**src/rtl/ctrl_regfile_pkg.sv**
```systemverilog
`default_nettype none
// ctrl_regfile_pkg: shared response codes, decode result type, sizing helpers
// and the default 32-bit AXI-Lite request/response structs for ctrl_regfile.
package ctrl_regfile_pkg;

  localparam logic [1:0] RESP_OKAY   = 2'b00;
  localparam logic [1:0] RESP_SLVERR = 2'b10;

  typedef enum logic [1:0] {
    DEC_GENERAL = 2'd0,
    DEC_COUNTER = 2'd1,
    DEC_INVALID = 2'd2
  } decode_e;

  // Number of bus words the 64-bit cycle counter occupies.
  function automatic int unsigned cnt_words(input int unsigned data_width);
    return 64 / data_width;
  endfunction

  // Width of the word index once the byte offset is stripped from the address.
  function automatic int unsigned idx_width(input int unsigned addr_width,
                                            input int unsigned data_width);
    return addr_width - $clog2(data_width / 8);
  endfunction

  typedef struct packed {
    logic [31:0] aw_addr;
    logic        aw_valid;
    logic [31:0] w_data;
    logic [3:0]  w_strb;
    logic        w_valid;
    logic        b_ready;
    logic [31:0] ar_addr;
    logic        ar_valid;
    logic        r_ready;
  } axi_lite_req_32_t;

  typedef struct packed {
    logic        aw_ready;
    logic        w_ready;
    logic [1:0]  b_resp;
    logic        b_valid;
    logic        ar_ready;
    logic [31:0] r_data;
    logic [1:0]  r_resp;
    logic        r_valid;
  } axi_lite_resp_32_t;

endpackage
`default_nettype wire

```
**src/rtl/ctrl_regfile_counter.sv**
```systemverilog
`default_nettype none
// ctrl_regfile_counter: free-running 64-bit cycle counter with a high-word
// snapshot captured whenever the low word is read.
module ctrl_regfile_counter #(
  parameter logic [63:0] RstVal = '0
) (
  input  logic        clk_i,
  input  logic        rst_ni,
  input  logic        count_en_i,
  input  logic        lo_rd_i,
  output logic [63:0] cnt_o,
  output logic [31:0] hi_snap_o
);

  always_ff @(posedge clk_i or negedge rst_ni) begin
    if (!rst_ni) begin
      cnt_o     <= RstVal;
      hi_snap_o <= '0;
    end else begin
      if (count_en_i) cnt_o <= cnt_o + 64'd1;
      if (lo_rd_i)    hi_snap_o <= cnt_o[63:32];
    end
  end

endmodule
`default_nettype wire

```
**src/rtl/ctrl_regfile.sv**
```systemverilog
`default_nettype none
// ctrl_regfile: AXI-Lite control/status register file with RO/RW registers,
// hardware load ports, write pulses, sticky exit flag and a 64-bit cycle counter.
module ctrl_regfile
  import ctrl_regfile_pkg::*;
#(
  parameter int unsigned                        DataWidth    = 32,
  parameter int unsigned                        AddrWidth    = 32,
  parameter int unsigned                        NumRegs      = 3,
  parameter logic [NumRegs-1:0]                 ReadOnlyMask = '0,
  parameter logic [NumRegs-1:0][DataWidth-1:0]  RegRstVal    = '0,
  parameter logic [63:0]                        CntRstVal    = '0,
  parameter type axi_lite_req_t  = axi_lite_req_32_t,
  parameter type axi_lite_resp_t = axi_lite_resp_32_t
) (
  input  logic                                clk_i,
  input  logic                                rst_ni,
  input  axi_lite_req_t                       axi_lite_slave_req_i,
  output axi_lite_resp_t                      axi_lite_slave_resp_o,
  input  logic [NumRegs-1:0][DataWidth-1:0]   reg_d_i,
  input  logic [NumRegs-1:0]                  reg_load_i,
  input  logic                                count_en_i,
  output logic [NumRegs-1:0][DataWidth-1:0]   reg_q_o,
  output logic [NumRegs-1:0]                  reg_wr_pulse_o,
  output logic [DataWidth-1:0]                exit_o
);

  localparam int unsigned     StrbWidth = DataWidth / 8;
  localparam int unsigned     OffW      = $clog2(StrbWidth);
  localparam int unsigned     IdxW      = idx_width(AddrWidth, DataWidth);
  localparam int unsigned     CntWords  = cnt_words(DataWidth);
  localparam logic [IdxW-1:0] CntBase   = IdxW'(NumRegs);
  localparam logic [IdxW-1:0] CntEnd    = IdxW'(NumRegs + CntWords);

  typedef enum logic {IDLE = 1'b0, RESP = 1'b1} chan_state_e;

  chan_state_e          wr_state, rd_state;
  logic [IdxW-1:0]      aw_idx, ar_idx;
  decode_e              aw_dec, ar_dec;
  logic                 aw_hs, ar_hs, ar_ready, exit_valid, lo_rd;
  logic [1:0]           b_resp, r_resp;
  logic [DataWidth-1:0] r_data, rd_word, cnt_rd_word;
  logic [NumRegs-1:0]   wr_hit, wr_en;
  logic [63:0]          cnt;
  logic [31:0]          hi_snap;
  logic                 unused_addr_lsbs;

  function automatic decode_e decode(input logic [IdxW-1:0] idx);
    if (idx < CntBase) return DEC_GENERAL;
    if (idx < CntEnd)  return DEC_COUNTER;
    return DEC_INVALID;
  endfunction

  assign aw_idx = axi_lite_slave_req_i.aw_addr[AddrWidth-1:OffW];
  assign ar_idx = axi_lite_slave_req_i.ar_addr[AddrWidth-1:OffW];
  assign aw_dec = decode(aw_idx);
  assign ar_dec = decode(ar_idx);
  assign unused_addr_lsbs = ^{axi_lite_slave_req_i.aw_addr[OffW-1:0],
                              axi_lite_slave_req_i.ar_addr[OffW-1:0]};

  assign aw_hs = axi_lite_slave_req_i.aw_valid & axi_lite_slave_req_i.w_valid &
                 (wr_state == IDLE);
  assign ar_hs = axi_lite_slave_req_i.ar_valid & ar_ready;

  for (genvar i = 0; i < NumRegs; i++) begin : g_wr_sel
    assign wr_hit[i] = aw_hs && (aw_dec == DEC_GENERAL) && (aw_idx == IdxW'(i));
    assign wr_en[i]  = wr_hit[i] & ~ReadOnlyMask[i];
  end

  ctrl_regfile_counter #(
    .RstVal (CntRstVal)
  ) u_counter (
    .clk_i      (clk_i),
    .rst_ni     (rst_ni),
    .count_en_i (count_en_i),
    .lo_rd_i    (lo_rd),
    .cnt_o      (cnt),
    .hi_snap_o  (hi_snap)
  );

  // A 32-bit bus splits the counter; the high word comes from the snapshot.
  if (DataWidth == 32) begin : g_cnt32
    logic unused_cnt_hi;
    assign unused_cnt_hi = ^cnt[63:32];
    assign cnt_rd_word   = (ar_idx == CntBase) ? cnt[31:0] : hi_snap;
    assign lo_rd         = ar_hs && (ar_idx == CntBase);
  end else begin : g_cnt64
    logic unused_snap;
    assign unused_snap = ^hi_snap;
    assign cnt_rd_word = cnt[DataWidth-1:0];
    assign lo_rd       = 1'b0;
  end

  always_comb begin
    rd_word = '0;
    if (ar_dec == DEC_GENERAL) begin
      for (int i = 0; i < NumRegs; i++) begin
        if (ar_idx == IdxW'(i)) rd_word = reg_q_o[i];
      end
    end else if (ar_dec == DEC_COUNTER) begin
      rd_word = cnt_rd_word;
    end
  end

  // Hardware load takes priority over a colliding bus write.
  always_ff @(posedge clk_i or negedge rst_ni) begin
    if (!rst_ni) begin
      wr_state       <= IDLE;
      b_resp         <= RESP_OKAY;
      reg_q_o        <= RegRstVal;
      reg_wr_pulse_o <= '0;
      exit_valid     <= 1'b0;
    end else begin
      reg_wr_pulse_o <= wr_en;
      case (wr_state)
        IDLE: if (aw_hs) begin
          wr_state <= RESP;
          b_resp   <= (aw_dec == DEC_INVALID) ? RESP_SLVERR : RESP_OKAY;
        end
        RESP: if (axi_lite_slave_req_i.b_ready) wr_state <= IDLE;
      endcase
      if (wr_hit[0]) exit_valid <= 1'b1;
      for (int i = 0; i < NumRegs; i++) begin
        if (reg_load_i[i]) begin
          reg_q_o[i] <= reg_d_i[i];
        end else if (wr_en[i]) begin
          for (int b = 0; b < StrbWidth; b++) begin
            if (axi_lite_slave_req_i.w_strb[b])
              reg_q_o[i][8*b +: 8] <= axi_lite_slave_req_i.w_data[8*b +: 8];
          end
        end
      end
    end
  end

  always_ff @(posedge clk_i or negedge rst_ni) begin
    if (!rst_ni) begin
      rd_state <= IDLE;
      ar_ready <= 1'b0;
      r_data   <= '0;
      r_resp   <= RESP_OKAY;
    end else begin
      case (rd_state)
        IDLE: if (ar_hs) begin
          rd_state <= RESP;
          ar_ready <= 1'b0;
          r_data   <= rd_word;
          r_resp   <= (ar_dec == DEC_INVALID) ? RESP_SLVERR : RESP_OKAY;
        end else begin
          ar_ready <= 1'b1;
        end
        RESP: if (axi_lite_slave_req_i.r_ready) begin
          rd_state <= IDLE;
          ar_ready <= 1'b1;
        end
      endcase
    end
  end

  always_comb begin
    axi_lite_slave_resp_o          = '0;
    axi_lite_slave_resp_o.aw_ready = aw_hs;
    axi_lite_slave_resp_o.w_ready  = aw_hs;
    axi_lite_slave_resp_o.b_valid  = (wr_state == RESP);
    axi_lite_slave_resp_o.b_resp   = b_resp;
    axi_lite_slave_resp_o.ar_ready = ar_ready;
    axi_lite_slave_resp_o.r_valid  = (rd_state == RESP);
    axi_lite_slave_resp_o.r_data   = r_data;
    axi_lite_slave_resp_o.r_resp   = r_resp;
  end

  assign exit_o = {reg_q_o[0][DataWidth-2:0], exit_valid};

endmodule
`default_nettype wire

```
**config.mk**
```make
export PLATFORM = ihp-sg13g2
export DESIGN_NAME = ctrl_regfile
export DESIGN_NICKNAME = d
export VERILOG_FILES = /design/src/rtl/ctrl_regfile_pkg.sv /design/src/rtl/ctrl_regfile_counter.sv /design/src/rtl/ctrl_regfile.sv
export SDC_FILE = /design/constraint.sdc
export NUM_CORES = 1
export LEC_CHECK = 0
export ABC_AREA = 0
export BUFFER_PORTS_ARGS = -buffer_cell sg13g2_buf_2
export CAP_MARGIN = 20
export CORE_AREA = 18 18 232 235
export DETAILED_ROUTE_END_ITERATION = 16
export DIE_AREA = 0 0 250 253
export MAX_ROUTING_LAYER = Metal4
export PLACE_DENSITY = 0.77
export SLEW_MARGIN = 20
export SYNTH_ARGS = -nofsm -noshare
export SYNTH_HDL_FRONTEND = slang
export SYNTH_HIERARCHICAL = 1
export SYNTH_SLANG_ARGS = --single-unit
```
**constraint.sdc**
```tcl
create_clock -name clk_i -period 1.9 [get_ports clk_i]
set_input_delay 0.095 -clock clk_i [delete_from_list [all_inputs] [get_ports clk_i]]
set_output_delay 0.095 -clock clk_i [all_outputs]
set_load 0.01 [all_outputs]
```
# Word-level counts from Yosys, hierarchy flattened

Cells that the tools add are included.

Bits in registers: 235
Input bits: 207
Output and inout bits: 172
Word-level logic and storage cells: 120

Add/subtract/negate cells: 1
Magnitude comparators: 4
Eq/ne operators: 9
Multiplexer cells: 41
Bitwise operators: 5
Reduce and logical (&&, ||, !) cells: 38

Operators by type and width:

| cell                    | count |
|---|---|
| $mux W32                | 12 |
| $eq A30 B2 Y1 const B   | 3 |
| $add A64 B1 Y64 const B | 1 |
| $eq A30 B1 Y1 const B   | 2 |
| $logic_not A30 Y1       | 2 |
| $lt A30 B2 Y1 const B   | 2 |
| $lt A30 B3 Y1 const B   | 2 |
| $mux W8                 | 4 |
| $reduce_bool A2 Y1      | 15 |
| $reduce_and A2 Y1       | 14 |
| $mux W2                 | 10 |
| $mux W1                 | 12 |
| $pmux W1 S2             | 3 |
| $logic_and A1 B1 Y1     | 5 |
| $eq A2 B2 Y1 const B    | 2 |
| $logic_not A2 Y1        | 2 |
| $and A1 B1 Y1           | 3 |
| $eq A2 B1 Y1 const B    | 1 |
| $ne A2 B2 Y1 const B    | 1 |
| $not A1 Y1              | 2 |

# Longest topological paths before layout

Depth after elaboration: 10
Gate-level depth with buffers: 9
Gate-level depth less buffers: 5

# Cells and area by module

The synthesis kept the hierarchy.

Modules (own cells, without submodules):

| module               | times used | cells each | area an instance (um^2) | seq. area each (um^2) |
|---|---|---|---|---|
| ctrl_regfile         | 1          | 975        | 15114.6                 | 6711.5 |
| ctrl_regfile_counter | 1          | 320        | 7400.9                  | 4702.9 |

# Least setup slack after synthesis

Ideal clock, no wire load.

Path kind: input to register
Start point: input port axi_lite_slave_req_i[5] (netlist name)
End point: register u_counter.hi_snap_o[18]
Arrival: 1.275 ns
Path slack: 0.503 ns
Stages: 9
Buffers on the path: 5
Cell sequence: buf_2 -> nand2_1 -> or3_1 -> buf_2 -> buf_2 -> nor4_1 -> buf_1 -> buf_1 -> mux2_1

Longest elaborated chain between the ends: 2

RTL lines:

| item                   | RTL line                   | text |
|---|---|---|
| start: declaration     | ctrl_regfile.sv:18         | `input axi_lite_req_t axi_lite_slave_req_i,` |
| $eq A30 B2 Y1          | ctrl_regfile.sv:86         | `assign lo_rd = ar_hs && (ar_idx == CntBase);` |
| $logic_and A1 B1 Y1    | ctrl_regfile.sv:86         |  |
| named net lo_rd        | ctrl_regfile.sv:40         | `logic aw_hs, ar_hs, ar_ready, exit_valid, lo_rd;` |
| end signal: assignment | ctrl_regfile_counter.sv:21 | `if (lo_rd_i) hi_snap_o <= cnt_o[63:32];` |
| end: declaration       | ctrl_regfile_counter.sv:12 | `output logic [31:0] hi_snap_o` |

The timed path passes the listed nets, and every way through them passes these cells.
A chain may end at the register's enable or synchronous reset.

# Final worst setup path

Start point: register u_counter.cnt_o[8]
End point: register u_counter.cnt_o[58]

Longest elaborated chain between the ends: 1

RTL lines:

| item                     | RTL line                   | text |
|---|---|---|
| start: declaration       | ctrl_regfile_counter.sv:11 | `output logic [63:0] cnt_o,` |
| start signal: assignment | ctrl_regfile_counter.sv:17 | `cnt_o <= RstVal;` |
| start signal: assignment | ctrl_regfile_counter.sv:20 | `if (count_en_i) cnt_o <= cnt_o + 64'd1;` |
| $add A64 B1 Y64          | ctrl_regfile_counter.sv:20 |  |

No other way between the ends.

==> flow_summary_export.csv <==
group,metric,value,unit
outcome,outcome,"completed",
logic_synthesis,yosysWarnings,4,
sta,finalSetupViolCount,0,
routing,wl_metal2,31.4,mm
routing,wl_metal4,5.29,mm
logic_synthesis,synth_seq_cells,233,
cells_and_area,drive_above_1_share,23.6,%
hold_path,hold_path.class,"in2reg",
cts,cts-buffers-inserted,39,
setup_path,worstPathMaxFanout,8,
floorplanning,chipWidth,250,um
global_route,grt_pass1_wl,95.7,mm
logic_synthesis,yosysSeqAreaShare,50.7,%
power_and_ir_drop,irDropWorstVdd,6.56,mV
place,place_ws,0.288,ns
power_and_ir_drop,leakage,1280,nW
floorplanning,core_area,46000,sq um
logic_synthesis,avgSynthCellArea,17.4,sq um
power_and_ir_drop,power_frac_comb,9.8,%
sta,drv_slew,0,
routing,vias_per_cell,6.89,
sta,fmax,0.602,GHz
power_and_ir_drop,p_clk_share,34.3,%
setup_path,crit_type,"reg2reg",
place,globalplace.congestion,0.808,
global_route,track_usage,18.0,%
sta,drv_fanout,0,
global_route,grt_max_degree,9,
cts,htreeDepth,3,
cells_and_area,area_delta_synth_final,30.1,%
cells_and_area,stdcell_count,1846,
floorplanning,tap_cells,0,
sta,tightest_slew,0.336,ns
floorplanning,dieHeight,253,um
power_and_ir_drop,powerDensity,431,nW/um^2
routing,wl,64.5,mm
cts,clk_latency,0.29,ns
floorplanning,pin_count,379,
logic_synthesis,synth-main-ff-cell,"dfrbpq_1",
place,dpl.hpwl,49.0,mm
routing,vias,12700,
place,dp.cells,1710,
place,portBuffers,372,
cells_and_area,layout.nets,2051,
power_and_ir_drop,p_seq_share,55.9,%
sta,hold_viol_final,0,
cts,cts_resized,0,
run,cap_violations,0,
global_route,antenna_found_initial,0,
setup_path,crit_path_end_kind,"flop",
cts,cts_tree,"done",
setup_path,required,2.06,ns
cells_and_area,fin_area,29300,sq um
routing,wl_metal3,27.8,mm
logic_synthesis,netlist-cell-type-count,34,
sta,slew_headroom,86.6,%
cells_and_area,nFillCells,2138,
cts,clk_path_buf_depth,3,
cts,clock-sinks,233,
sta,min_period,1.66,ns
routing,top_layer,"Metal4",
sta,rsz0062_at_grt,"no",
sta,tns,0,ns
routing,ant_nets,0,
setup_path,critPathLaunchType,"flop",
routing,post-route-drc-count,0,
global_route,first_global_vias,12800,
sta,period_share,87.4,%
floorplanning,die-area,63300,sq um
setup_path,crit_arrival,1.82,ns
routing,dr.pass1.iters,5,
logic_synthesis,netlist_instances,1295,
cts,root_buffer,"buf_8",
global_route,overflow,0,
sta,fin_skew,0.00946,ns
sta,setup_slack,0.240,ns
floorplanning,rows,57,
power_and_ir_drop,p_int,0.0103,W
floorplanning,start_util,48.9,%
place,place_area,26100,sq um
routing,wire_per_inst,34.9,um
logic_synthesis,syn_area,22500,sq um
power_and_ir_drop,power.switching,0.00231,W
power_and_ir_drop,sw_frac_of_total,18.3,%
cts,cts.clk_slew.worst_paths,0.03,ns
cells_and_area,n_antenna_cell,0,
routing,drt_iter0_markers,1254,
cells by family after synthesis:
group	count (synthesis)	share of synthesized area, %
xor gates and xnor gates	64	4.13
other	1	0.0322
DFF	233	50.7
AOI/OAI and AO/OA	272	13.6
muxes	96	7.74
buffers and inverters	277	8.67
and+or+nand+nor	352	15.2
registers in the layout (all words and copies together), names as in the netlist:
signal               flops
reg_q_o                 65
b_resp                   1
u_counter/hi_snap_o     32
r_data                  32
rd_state                 1
wr_state                 1
u_counter/cnt_o         64
exit_valid               1
ar_ready                 1
exit_o                  31
reg_wr_pulse_o           3
r_resp                   1
synth_stat cells (5+ instances only):
cell type / number / area share, %
inv_1: 130 / 3.1
dfrbpq_1: 233 / 51
nor2_1: 53 / 1.7
a22oi_1: 32 / 1.5
buf_1: 99 / 3.2
or2_1: 6 / 0.24
nor4_1: 61 / 2.9
a21oi_1: 105 / 4.2
xnor2_1: 39 / 2.5
nand4_1: 34 / 1.6
o21ai_1: 37 / 1.5
nor3_1: 15 / 0.60
buf_2: 33 / 1.3
nand2_1: 56 / 1.8
nand3_1: 27 / 1.1
xor2_1: 25 / 1.6
buf_4: 14 / 0.90
nand2b_1: 9 / 0.36
nor2b_1: 30 / 1.2
and3_1: 34 / 1.9
mux2_1: 96 / 7.7
a221oi_1: 94 / 6.1
and4_1: 5 / 0.32
per-stage QoR:
step	utilization, %	total power (W)	hold slack, ns
3_3_place_gp	56.6	0.00815	0.229
4_1_cts	63.6	0.0126	0.000850
5_1_grt	63.7	0.0129	0.00514
3_5_place_dp	56.6	0.00818	0.229
2_1_floorplan	-	0.00755	0.168
6_report	63.7	0.0126	0.0271
layout make-up:
type | count | area (sq um) | share of cell area (%)
inverters | 130 | 708 | 2.42
tie cells | 2 | 14.5 | 0.0495
clock buffers | 42 | 1710 | 5.83
repair buffers | 654 | 6300 | 21.5
clock inverters | 1 | 5.44 | 0.0186
flip-flops and latches | 233 | 11400 | 39.0
multi-input cells | 784 | 9140 | 31.2
worst max-delay path, cell delays in order (launching register included):
cell and delay [ns]:
dfrbpq_1 0.22, nand4_1 0.25, or4_1 0.30, nor4_2 0.13
buf_1 0.13, buf_1 0.17, nand4_1 0.19, xnor2_1 0.14
placed cells by master (no fill, tap or decap), types with 27 or more instances in the layout:
master         netlist  routed
nand2_1             56      56
inv_1              130     131
nand4_1             34      34
nor4_1              61      61
a21oi_1            105     105
nor2b_1             30      30
o21ai_1             37      37
mux2_1              96      96
buf_16               0      33
a22oi_1             32      32
and3_1              34      34
nand3_1             27      27
buf_2               33     380
xnor2_1             39      39
nor2_1              53      53
a221oi_1            94      94
buf_1               99     179
dfrbpq_1           233     233
dlygate4sd3_1        0      93
final timing paths:
| check | to | slack [ns] | depth (start not counted) | from |
|---|---|---|---|---|
| worst max-delay path | u_counter/cnt_o[58] | 0.24 | 7 | u_counter/cnt_o[8] |
| worst min-delay path | reg_q_o[44] | 0.03 | 3 | reg_d_i[44] |
| min in group asynchronous | reg_q_o[90] | 0.18 | 2 | rst_ni |
| worst max register to register | u_counter/cnt_o[58] | 0.24 | 7 | u_counter/cnt_o[8] |
| max in group asynchronous | reg_q_o[38] | 1.13 | 4 | rst_ni |
| worst min register to register | u_counter/cnt_o[63] | 0.28 | 1 | u_counter/cnt_o[63] |
per-layer routing:
metal   GRT usage, %  vias to the layer above
Metal2          31.9                     6056
Metal3          20.1                      773
Metal1             -                     5881
Metal5             -                        -
Metal4          1.39                        0
power by group through the flow:
| stage | logic, W | registers, W | clock network, W |
|---|---|---|---|
| after floorplan | 0.000481 | 0.00707 | 0 |
| after global placement | 0.00106 | 0.00709 | 0 |
| after detailed placement | 0.00108 | 0.00710 | 0 |
| after CTS | 0.00121 | 0.00705 | 0.00435 |
| after global routing | 0.00133 | 0.00709 | 0.00452 |
| final | 0.00124 | 0.00706 | 0.00433 |
what timing repair did:
| item | in CTS | in global routing |
|---|---|---|
| hold buffers | 92 | 1 |
| setup buffers | 0 | 0 |
| hold endpoints to repair | 93 | 1 |
Note: power is estimated with default switching activity, not from simulation.
